File: config.mk
export PLATFORM = ihp-sg13g2
export DESIGN_NAME = sys_ctrl
export DESIGN_NICKNAME = d
export VERILOG_FILES = /design/src/rtl/sys_ctrl_pkg.sv /design/src/rtl/sys_ctrl.sv
export SDC_FILE = /design/constraint.sdc
export NUM_CORES = 1
export LEC_CHECK = 0
export BUFFER_PORTS_ARGS = -buffer_cell sg13g2_buf_2
export CAP_MARGIN = 0
export CORE_MARGIN = 20
export CORE_UTILIZATION = 45
export CTS_CLUSTER_DIAMETER = 100
export DETAILED_ROUTE_END_ITERATION = 10
export GPL_ROUTABILITY_DRIVEN = 0
export PLACE_DENSITY = 0.7
export REMOVE_ABC_BUFFERS = 1
export SETUP_SLACK_MARGIN = 0.2
export SKIP_CTS_REPAIR_TIMING = 1
export SYNTH_ARGS = -nofsm -noshare
export SYNTH_HDL_FRONTEND = slang
export SYNTH_SLANG_ARGS = --single-unit
File: constraint.sdc
create_clock -name i_CLK -period 2.6 [get_ports i_CLK]
set_input_delay 0 -clock i_CLK [delete_from_list [all_inputs] [get_ports i_CLK]]
set_output_delay 0 -clock i_CLK [all_outputs]
set_load 0.02 [all_outputs]
File: src/rtl/sys_ctrl_pkg.sv
// Shared constants for the UART command controller: frame opcodes, FSM states
// and the fixed register-file addresses of the two ALU operands.
package sys_ctrl_pkg;

  localparam logic [7:0] OPC_WRITE   = 8'hAA;
  localparam logic [7:0] OPC_READ    = 8'hBB;
  localparam logic [7:0] OPC_ALU_OP  = 8'hCC;
  localparam logic [7:0] OPC_ALU_NOP = 8'hDD;

  localparam int unsigned OP_A_ADDR = 0;
  localparam int unsigned OP_B_ADDR = 1;

  typedef enum logic [3:0] {
    IDLE,
    WR_ADDR,
    WR_DATA,
    RD_ADDR,
    RD_WAIT,
    OP_A,
    OP_B,
    ALU_FUN,
    ALU_WAIT,
    TX_B0,
    TX_B1
  } state_t;

endpackage

File: src/rtl/sys_ctrl.sv
// Command controller: turns RX byte frames into register-file writes/reads and
// ALU operations, and streams the response bytes into the TX FIFO.
module sys_ctrl
  import sys_ctrl_pkg::*;
#(
  parameter int DATA_WIDTH = 8,
  parameter int ADDR_WIDTH = 4,
  parameter int FUN_WIDTH  = 4
) (
  input  logic                    i_CLK,
  input  logic                    i_RST,
  input  logic [DATA_WIDTH-1:0]   i_RX_P_DATA,
  input  logic                    i_RX_D_VLD,
  input  logic [2*DATA_WIDTH-1:0] i_ALU_OUT,
  input  logic                    i_ALU_OUT_VLD,
  input  logic [DATA_WIDTH-1:0]   i_RdData,
  input  logic                    i_RdData_Valid,
  input  logic                    i_FIFO_FULL,
  output logic                    o_ALU_EN,
  output logic [FUN_WIDTH-1:0]    o_ALU_FUN,
  output logic                    o_CLK_GATE_EN,
  output logic [ADDR_WIDTH-1:0]   o_Address,
  output logic                    o_WrEn,
  output logic                    o_RdEn,
  output logic [DATA_WIDTH-1:0]   o_WrData,
  output logic [DATA_WIDTH-1:0]   o_TX_P_DATA,
  output logic                    o_TX_D_VLD
);

  state_t                  state;
  logic [2*DATA_WIDTH-1:0] result;
  logic                    two_byte;
  logic                    alu_arm;

  // NOTE: every register here is written with <= so all updates in this block
  // see the values from before the clock edge, independent of statement order.
  always_ff @(posedge i_CLK) begin
    if (i_RST) begin
      state         <= IDLE;
      result        <= '0;
      two_byte      <= 1'b0;
      alu_arm       <= 1'b0;
      o_ALU_EN      <= 1'b0;
      o_ALU_FUN     <= '0;
      o_CLK_GATE_EN <= 1'b0;
      o_Address     <= '0;
      o_WrEn        <= 1'b0;
      o_RdEn        <= 1'b0;
      o_WrData      <= '0;
    end else begin
      o_WrEn   <= 1'b0;
      o_RdEn   <= 1'b0;
      o_ALU_EN <= alu_arm;
      alu_arm  <= 1'b0;

      case (state)
        IDLE: begin
          if (i_RX_D_VLD) begin
            if (i_RX_P_DATA == DATA_WIDTH'(OPC_WRITE))        state <= WR_ADDR;
            else if (i_RX_P_DATA == DATA_WIDTH'(OPC_READ))    state <= RD_ADDR;
            else if (i_RX_P_DATA == DATA_WIDTH'(OPC_ALU_OP))  state <= OP_A;
            else if (i_RX_P_DATA == DATA_WIDTH'(OPC_ALU_NOP)) state <= ALU_FUN;
          end
        end

        WR_ADDR: begin
          if (i_RX_D_VLD) begin
            o_Address <= i_RX_P_DATA[ADDR_WIDTH-1:0];
            state     <= WR_DATA;
          end
        end

        WR_DATA: begin
          if (i_RX_D_VLD) begin
            o_WrData <= i_RX_P_DATA;
            o_WrEn   <= 1'b1;
            state    <= IDLE;
          end
        end

        RD_ADDR: begin
          if (i_RX_D_VLD) begin
            o_Address <= i_RX_P_DATA[ADDR_WIDTH-1:0];
            o_RdEn    <= 1'b1;
            state     <= RD_WAIT;
          end
        end

        RD_WAIT: begin
          if (i_RdData_Valid) begin
            result   <= {{DATA_WIDTH{1'b0}}, i_RdData};
            two_byte <= 1'b0;
            state    <= TX_B0;
          end
        end

        OP_A: begin
          if (i_RX_D_VLD) begin
            o_Address <= ADDR_WIDTH'(OP_A_ADDR);
            o_WrData  <= i_RX_P_DATA;
            o_WrEn    <= 1'b1;
            state     <= OP_B;
          end
        end

        OP_B: begin
          if (i_RX_D_VLD) begin
            o_Address <= ADDR_WIDTH'(OP_B_ADDR);
            o_WrData  <= i_RX_P_DATA;
            o_WrEn    <= 1'b1;
            state     <= ALU_FUN;
          end
        end

        ALU_FUN: begin
          if (i_RX_D_VLD) begin
            o_ALU_FUN     <= i_RX_P_DATA[FUN_WIDTH-1:0];
            o_CLK_GATE_EN <= 1'b1;
            alu_arm       <= 1'b1;
            state         <= ALU_WAIT;
          end
        end

        ALU_WAIT: begin
          // A result cannot precede the enable strobe, so ignore it until then.
          if (i_ALU_OUT_VLD && !alu_arm) begin
            result        <= i_ALU_OUT;
            two_byte      <= 1'b1;
            o_CLK_GATE_EN <= 1'b0;
            state         <= TX_B0;
          end
        end

        TX_B0: begin
          if (!i_FIFO_FULL) state <= two_byte ? TX_B1 : IDLE;
        end

        TX_B1: begin
          if (!i_FIFO_FULL) state <= IDLE;
        end

        default: state <= IDLE;
      endcase
    end
  end

  // The write strobe is qualified by the live FIFO-full flag so a byte is
  // never pushed in a cycle where the FIFO reports full.
  always_comb begin
    o_TX_D_VLD  = 1'b0;
    o_TX_P_DATA = '0;
    if (state == TX_B0) begin
      o_TX_D_VLD  = !i_FIFO_FULL;
      o_TX_P_DATA = result[DATA_WIDTH-1:0];
    end else if (state == TX_B1) begin
      o_TX_D_VLD  = !i_FIFO_FULL;
      o_TX_P_DATA = result[2*DATA_WIDTH-1:DATA_WIDTH];
    end
  end

endmodule

Yosys cells after proc, flatten, opt, wreduce, memory -nomap -nowiden
Cells that the tools add are included.
W data, S select, Z words.

storage, ports and cells
  register bits after elaboration = 42

cells by class
  equal/unequal tests = 27
  mux-type cells = 34
  bitwise operators = 3
  reductions and logical operators = 18

operator list
  cell                  count
  $mux W4               18
  $pmux W4 S11          1
  $eq A8 B8 Y1 const B  4
  $mux W16              2
  $pmux W16 S2          1
  $ne A2 B2 Y1 const B  11
  $eq A4 B3 Y1 const B  4
  $mux W8               2
  $eq A4 B4 Y1 const B  3
  $pmux W4 S3           1
  $reduce_and A12 Y1    1
  $eq A4 B2 Y1 const B  2
  $reduce_or A2 Y1      4
  $mux W1               7
  $reduce_and A3 Y1     2
  $ne A5 B5 Y1 const B  1
  $eq A4 B1 Y1 const B  1
  $logic_not A4 Y1      1
  $pmux W1 S2           2
  $reduce_and A2 Y1     2
  $reduce_and A4 Y1     1
  $reduce_bool A2 Y1    2
  $not A1 Y1            3
  $reduce_bool A3 Y1    1
  4 further kinds       5

Longest topological paths before layout
Gate-level depths: netlist of run 1.

  word-level depth = 7
  gate-level depth with buffers = 7

Least setup slack after synthesis of run 1
Ideal clock, no wire load.

  kind = flip-flop to flip-flop
  from = register state[1]
  to = register state[1]
  data arrival time = 0.960 ns
  required time = 2.475 ns
  setup slack = 1.515 ns
  stages on the path, launching flop included = 7
  buffers on the path = 1
  period minus slack after synthesis = 1.085 ns
  path through = dfrbpq_1 > buf_16 > xor2_1 > and3_1 > a221oi_1 > and4_1 > nor3_2

between the ends
  cells in the longest elaborated chain, start to end = 3
  elaborated cells on any way between the ends = 25
  classes of those cells = eq/ne: 22; mux: 1; reduce/logical: 2

ends and longest elaborated chain
  what                                                           line             source
  start: declaration                                             sys_ctrl.sv:30   state_t state;
  start signal: assignment                                       sys_ctrl.sv:135  if (!i_FIFO_FULL) state <= two_byte ? TX_B1 : IDLE;
  $logic_not A4 Y1, or another cell as far along                 sys_ctrl.sv:56   case (state)
  $ne A5 B5 Y1 (no line) / $ne A2 B2 Y1 (equally long branches)  --
  $reduce_and A12 Y1 (no line)                                   --

Parallel ways exist; a longest one is shown, timed or not.
A chain may end at the register's enable or synchronous reset.

Worst setup path in the final report of run 1
  from = register state[0]
  to = register result[13]

between the ends
  cells in the longest elaborated chain, start to end = 3
  elaborated cells on any way between the ends = 7
  classes of those cells = eq/ne: 4; mux: 1; reduce/logical: 2

ends and longest elaborated chain
  what                                                                 line             source
  $eq A4 B3 Y1 / $eq A4 B4 Y1 (equally long branches)                  sys_ctrl.sv:56
  $ne A2 B2 Y1 (no line) / $reduce_bool A2 Y1 (equally long branches)  --
  $reduce_and A3 Y1 (no line)                                          --
  end signal: assignment                                               sys_ctrl.sv:91   result <= {{DATA_WIDTH{1'b0}}, i_RdData};
  end signal: assignment                                               sys_ctrl.sv:127  result <= i_ALU_OUT;
  end: declaration                                                     sys_ctrl.sv:31   logic [2*DATA_WIDTH-1:0] result;

Parallel ways exist; a longest one is shown, timed or not.

==> summary.md, run 1 <==
| Metric | Value |
|---|---|
| R2R cell count | `7` |
| Placed Area | `4960 µm²` |
| Critical Path Max Stage Delay | `roughly 0.37 ns` |
| DIE AREA | `18400 µm²` |
| Clock sink count | `42` |
| Max Slew Vio Count | `0` |
| Hold Fails Final Rpt | `0` |
| Die X | `roughly 140 µm` |
| Global Route Metal3 Usage | `0.106` |
| DR WL/cell | `22.2 µm` |
| Vias | `2112` |
| HPWL after detailed placement | `between 6000 and 7000 µm` |
| Worst VDD drop | `0.00240 V` |
| Row count | `24` |
| Largest net degree at the start of global routing | `9` |
| Port bufs | `66` |
| I/O pin cnt | `67` |
| Max FO, Critical Path | `8` |
| Synth Warn # | `1` |
| CTS tree | `done` |
| Most Used Layer, Global Route | `Metal2` |
| Total grt overflow | `0` |
| Startpoint Class | `flop` |
| Leakage | `about 230 nW` |
| Drc violations | `0` |
| N_diodes | `0` |
| Num CTS Buffers | `9` |
| CP max-delay cell | `dlygate4sd3_1` |
| Crit path capture type | `flop` |
| Crit path max-delay family | `buffers and inverters` |
| Number of library cell types mapped by synthesis | `34` |
| Status | `completed` |
| Sequential share of the synthesized area | `0.501` |
| Worst path bufs/invs | `3` |
| Rel. slew slack | `0.835` |
| WS Path Type | `flop to flop` |
| Worst Tran Pin Value | `0.413 ns` |
| Fillers | `470` |
| Reg-to-reg endpoint | `result[13]` |
| Area delta synth->final | `31.4%` |
| Maximum capacitance violations | `0` |
| Finished layout cell area | `between 5000 and 6000 µm²` |
| Number of global-route vias before repair | `about 2100` |
| Crit path cell chain | `buf_1 > nor4_2 > o21ai_1 > buf_1 > a22oi_1 > nor2_1 > dlygate4sd3_1` |
| H-Tree Depth | `3` |
| Final setup fails | `0` |
| Post-route ant nets | `0` |
| Hold Crit Start | `i_RX_D_VLD` |
| Synth Instances | `around 260` |
| Worst-skew pair later-pin latency | `about 0.23 ns` |
| FMAX | `approximately 0.60 GHz` |
| Reg clk slew, reported paths | `~0.04 ns` |
| Crit. Startpoint | `state[0]` |
| # nets final | `between 400 and 500` |
| Die height | `136 µm` |
| RSZ-0062 raised after global routing | `no` |
| Initial DRC count | `85` |
| Most common cell on crit path | `buf_1` |
| Final WL | `approximately 9000 µm` |
| Core ar. | `8620 µm²` |
| Drt first pass iters | `4` |
| Max-fanout violation count | `0` |
| Tap cells | `0` |
| Pwr per Cell Area | `311 nW/µm²` |
| Hold endpoint | `alu_arm` |
| Reg2reg start | `state[0]` |
| Layout cell share with drive strength beyond 1 | `0.214` |
| Synth Register Bits | `42` |
| Crit share post-route | `0.646` |
| Hold Crit Depth | `3` |
| Clock buffer depth | `2` |
| Total GRT Usage | `0.0651` |
| Initial antenna violation count | `0` |
| Fin crit period | `roughly 1.7 ns` |
| Metal4 global-route usage | `0` |
| FF+latch area | `just over 2000 µm²` |
| Multi-input gate area | `~1800 µm²` |
| Mapped Area | `4110 µm²` |
| Total negative slack | `0 ns` |
| First-pass GRT wire length | `~13000 µm` |
| Tightest Hold Check Type | `input pin to flop` |
| Via density | `~5.3` |
| Starting Density | `0.476` |
| GRT Metal2 Usage | `0.160` |
| Critical path arrival | `around 1.8 ns` |
| Total power | `about 1.7 mW` |
| Clk Tree Root Cell | `buf_4` |
| Final Skew | `0.00705 ns` |
| R2R Setup Slk | `~0.9 ns` |
| WP data required | `around 2.7 ns` |
| Syn_area_per_cell | `roughly 16 µm²` |
-- registers in the layout, indices dropped and copies added (netlist names) --
name / flops
two_byte: 1
result: 16
state: 4
o_CLK_GATE_EN: 1
o_WrEn: 1
o_RdEn: 1
o_WrData: 8
alu_arm: 1
o_ALU_FUN: 4
o_Address: 4
o_ALU_EN: 1
-- layout by cell type (no fill, tap or decap), types with 11 or more instances in the layout --
| cell type | netlist | final |
|---|---|---|
| buf_2 | 3 | 66 |
| dfrbpq_1 | 42 | 42 |
| tiehi | 1 | 42 |
| nor2_1 | 37 | 37 |
| nand2_1 | 28 | 28 |
| a21oi_1 | 24 | 24 |
| a22oi_1 | 22 | 22 |
| buf_1 | 8 | 19 |
| nor2b_1 | 17 | 17 |
| dlygate4sd3_1 | 0 | 17 |
| o21ai_1 | 11 | 11 |
| nor3_1 | 11 | 11 |
-- metrics by stage --
step	hold WS, ns	cells	setup WS, ns	utilization
6_report	0.0203	398	0.921	0.626
4_1_cts	-0.109	381	1.12	0.594
5_1_grt	0.0273	398	0.774	0.626
3_5_place_dp	0.127	366	1.13	0.575
3_3_place_gp	0.123	366	1.19	0.575
2_1_floorplan	0.0527	281	1.05	-
-- worst min-delay path, stage by stage --
cell and delay, ns:
buf_2 0.07, nand2_2 0.08, nor3_1 0.05
-- cells in the mapped netlist --
cell type | instances | area share
tiehi | 1 | 0.0018
and2_1 | 6 | 0.013
nand2b_2 | 1 | 0.0035
and3_1 | 1 | 0.0031
a22oi_1 | 22 | 0.058
nor2b_2 | 3 | 0.0093
and4_1 | 1 | 0.0035
nand2_2 | 2 | 0.0053
nor3_2 | 2 | 0.0080
mux2_1 | 8 | 0.035
nor2b_1 | 17 | 0.038
buf_4 | 2 | 0.0071
nor4_2 | 1 | 0.0053
o21ai_1 | 11 | 0.024
nor2_2 | 1 | 0.0027
or2_1 | 2 | 0.0044
xnor2_1 | 2 | 0.0071
buf_2 | 3 | 0.0066
buf_1 | 8 | 0.014
buf_16 | 1 | 0.011
nor3_1 | 11 | 0.024
nand4_1 | 2 | 0.0053
dfrbpq_1 | 42 | 0.50
nor4_1 | 1 | 0.0027
nand3_1 | 2 | 0.0044
nand2b_1 | 6 | 0.013
a21o_1 | 1 | 0.0031
xor2_1 | 1 | 0.0035
nor2_1 | 37 | 0.065
buf_8 | 1 | 0.0057
inv_1 | 3 | 0.0040
a221oi_1 | 1 | 0.0035
nand2_1 | 28 | 0.049
a21oi_1 | 24 | 0.053
-- area by class of cell --
type / instances / area share
sequential: 42 / 0.381
timing repair buffer: 102 / 0.188
multi-input combinational: 194 / 0.341
clock buffer: 9 / 0.0242
tie: 42 / 0.0565
clock inverter: 6 / 0.00605
inverter: 3 / 0.00302
-- power by group --
part | total (mW) | internal (mW) | switching, mW
combinational | 0.406 | 0.170 | 0.236
clock | 0.284 | 0.134 | 0.150
sequential | 0.989 | 0.959 | 0.0307
-- worst max path at each step --
stage,endpoint,cells past startpoint
after floorplan,result[0],5
after global placement,result[3],7
after detailed placement,result[3],7
after CTS,result[3],7
after global routing,result[13],7
final,result[13],7
-- routing by layer --
metal   up-vias  wire length (µm)  share of wire
Metal5        -                 0              0
Metal2      948              4680           0.53
Metal1     1145                 -              -
Metal4        0                78         0.0088
Metal3       19              4090           0.46
-- cells by family (layout without fill, tap and decap cells) --
group,Yosys count,count (layout),synth area share
flops,42,42,0.501
buf+inv,18,120,0.0486
simple gates,124,124,0.261
xor+xnor,3,3,0.0106
mux,8,8,0.0353
compound gates,59,59,0.142
other cells,1,42,0.00177
No activity file was read; power rests on OpenSTA's default activity.
==> run 2: changes to the inputs <==
--- a/config.mk
+++ b/config.mk
@@ -12,7 +12,7 @@
 export CTS_CLUSTER_DIAMETER = 100
 export DETAILED_ROUTE_END_ITERATION = 10
 export GPL_ROUTABILITY_DRIVEN = 0
-export PLACE_DENSITY = 0.7
+export PLACE_DENSITY = 0.73
 export REMOVE_ABC_BUFFERS = 1
 export SETUP_SLACK_MARGIN = 0.2
 export SKIP_CTS_REPAIR_TIMING = 1
==> constraint.sdc (replaced) <==
create_clock -name i_CLK -period 1.5 [get_ports i_CLK]
set_input_delay 0 -clock i_CLK [delete_from_list [all_inputs] [get_ports i_CLK]]
set_output_delay 0 -clock i_CLK [all_outputs]
set_load 0.02 [all_outputs]
==> run 2 against run 1 <==
First-iteration DRC count is 11% lower. Total power is 75% higher. Via count decreased by 0.33%. Cell area grew 1.3%. Non-clock buffer count up 6. Register-to-register slack worse by 0.67 ns. Final cell count increased by 1.5%. Hold slack better by 0.0063 ns. Critical endpoint is now state[0]. Highest routed layer unchanged.
==> summary.md, run 2 (synthesis results as in run 1) <==
| Metric | Value |
|---|---|
| Worst-skew pair later-pin latency | `0.22 ns` |
| Crit. Startpoint | `state[3]` |
| Worst hold slack | `about 0.027 ns` |
| Drt first pass iters | `4` |
| FMAX | `roughly 0.8 GHz` |
| Worst VDD drop | `0.00443 V` |
| # nets final | `roughly 440` |
| Final WL | `a little under 9000 µm` |
| Worst Tran Pin Value | `~0.25 ns` |
| Largest regs | `result (16), o_WrData (8)` |
| Clock sink count | `between 40 and 50` |
| Hold Fails Final Rpt | `0` |
| Total negative slack | `0 ns` |
| Max reg flops | `16` |
| Crit path capture type | `flop` |
| Total GRT Usage | `0.0663` |
| H-Tree Depth | `3` |
| I/O pin cnt | `between 60 and 70` |
| Largest net degree at the start of global routing | `9` |
| Num CTS Buffers | `9` |
| Area delta synth->final | `33.1%` |
| Initial antenna violation count | `0` |
| N_diodes | `0` |
| DR WL/cell | `21.8 µm` |
| Fin crit period | `between 1 and 1.5 ns` |
| Maximum capacitance violations | `0` |
| Clock buffer depth | `2` |
| CTS tree | `done` |
| Tap cells | `0` |
| Finished Layout Cells | `404` |
| Reg clk slew, reported paths | `~0.05 ns` |
| Port bufs | `66` |
| Drc violations | `0` |
| Final Skew | `between 0.006 and 0.007 ns` |
| WP data required | `around 1.6 ns` |
| Clk Tree Root Cell | `buf_4` |
| Status | `completed` |
| Post-route ant nets | `0` |
| Core ar. | `about 8600 µm²` |
| Hold Crit Depth | `3` |
| Via density | `~5.2` |
| DIE AREA | `18400 µm²` |
| Critical path arrival | `1.34 ns` |
| Number of global-route vias before repair | `2145` |
| Final core occ | `0.634` |
| Max FO, Critical Path | `7` |
| Most flops, register | `result` |
| Die height | `136 µm` |
| WS Path Type | `flop to flop` |
| Rel. slew slack | `0.901` |
| Crit share post-route | `0.832` |
| Most common cell after layout, fill and taps aside | `buf_2` |
| Initial DRC count | `76` |
| Setup ws final | `~0.25 ns` |
| Final setup fails | `0` |
| Cell total after placement | `around 370` |
| Max-fanout violation count | `0` |
| HPWL after detailed placement | `just under 7000 µm` |
| Pwr per Cell Area | `537 nW/µm²` |
| RSZ-0062 raised after global routing | `yes` |
| Vias | `about 2100` |
| Row count | `24` |
| Layout cell share with drive strength beyond 1 | `0.235` |
| Leakage | `about 220 nW` |
| Startpoint Class | `flop` |
| Reg-to-reg endpoint | `state[0]` |
| Hold endpoint | `alu_arm` |
| R2R Setup Slk | `approximately 0.25 ns` |
| Post-place setup slack | `between 0.2 and 0.25 ns` |
| Starting Density | `0.476` |
| Hold Crit Start | `i_RX_D_VLD` |
| Max Slew Vio Count | `0` |
| Tightest Hold Check Type | `input pin to flop` |
| Most frequent cells in the layout | `buf_2 (73), tiehi (42), dfrbpq_1 (41)` |
| R2R cell count | `7` |
| Reg2reg start | `state[3]` |
| First-pass GRT wire length | `about 13000 µm` |
| Total grt overflow | `0` |
| Die X | `about 140 µm` |
## run 2: power breakdown
part           total (mW)  internal (mW)  switching, mW
Clock               0.486          0.232          0.254
Sequential           1.72           1.66         0.0560
Combinational       0.730          0.318          0.412
Total                2.94           2.21          0.721
## run 2: layout make-up
type / instances / area [µm²]
inverters: 3 / 16.3
fillers: 477 / 3150
clock buffers: 9 / 131
clock inverters: 6 / 32.7
tie cells: 42 / 305
repair buffers: 108 / 1080
multi-input cells: 194 / 1850
flip-flops and latches: 42 / 2060
## run 2: layer usage
layer	global-route usage	wire length (µm)	part of all wire	vias to the layer above
Metal1	-	-	-	1157
Metal2	0.165	4440	0.50	901
Metal3	0.107	4040	0.46	47
Metal4	0	331	0.038	0
Metal5	0	0	0	-
## run 2: through the flow
stage	cell area [µm²]	power, mW
finish	5470	2.94
global placement	4980	2.41
global route	5470	3.08
floorplan	4220	2.18
CTS	5140	2.91
detailed placement	4980	2.42
## run 2: worst max-delay path: stages (launching register included)
cell and delay (ns):
dfrbpq_1 0.25, buf_1 0.16, nor2b_1 0.19, and3_1 0.17, a221oi_1 0.05, buf_2 0.12
a21oi_1 0.07, nor2b_1 0.13
## run 2: worst max-delay path by stage
stage | end | slack, ns
floorplan | result[0] | -0.05
global placement | state[1] | 0.26
detailed placement | state[1] | 0.22
CTS | o_TX_P_DATA[5] | 0.14
global route | state[0] | 0.19
finish | state[0] | 0.25
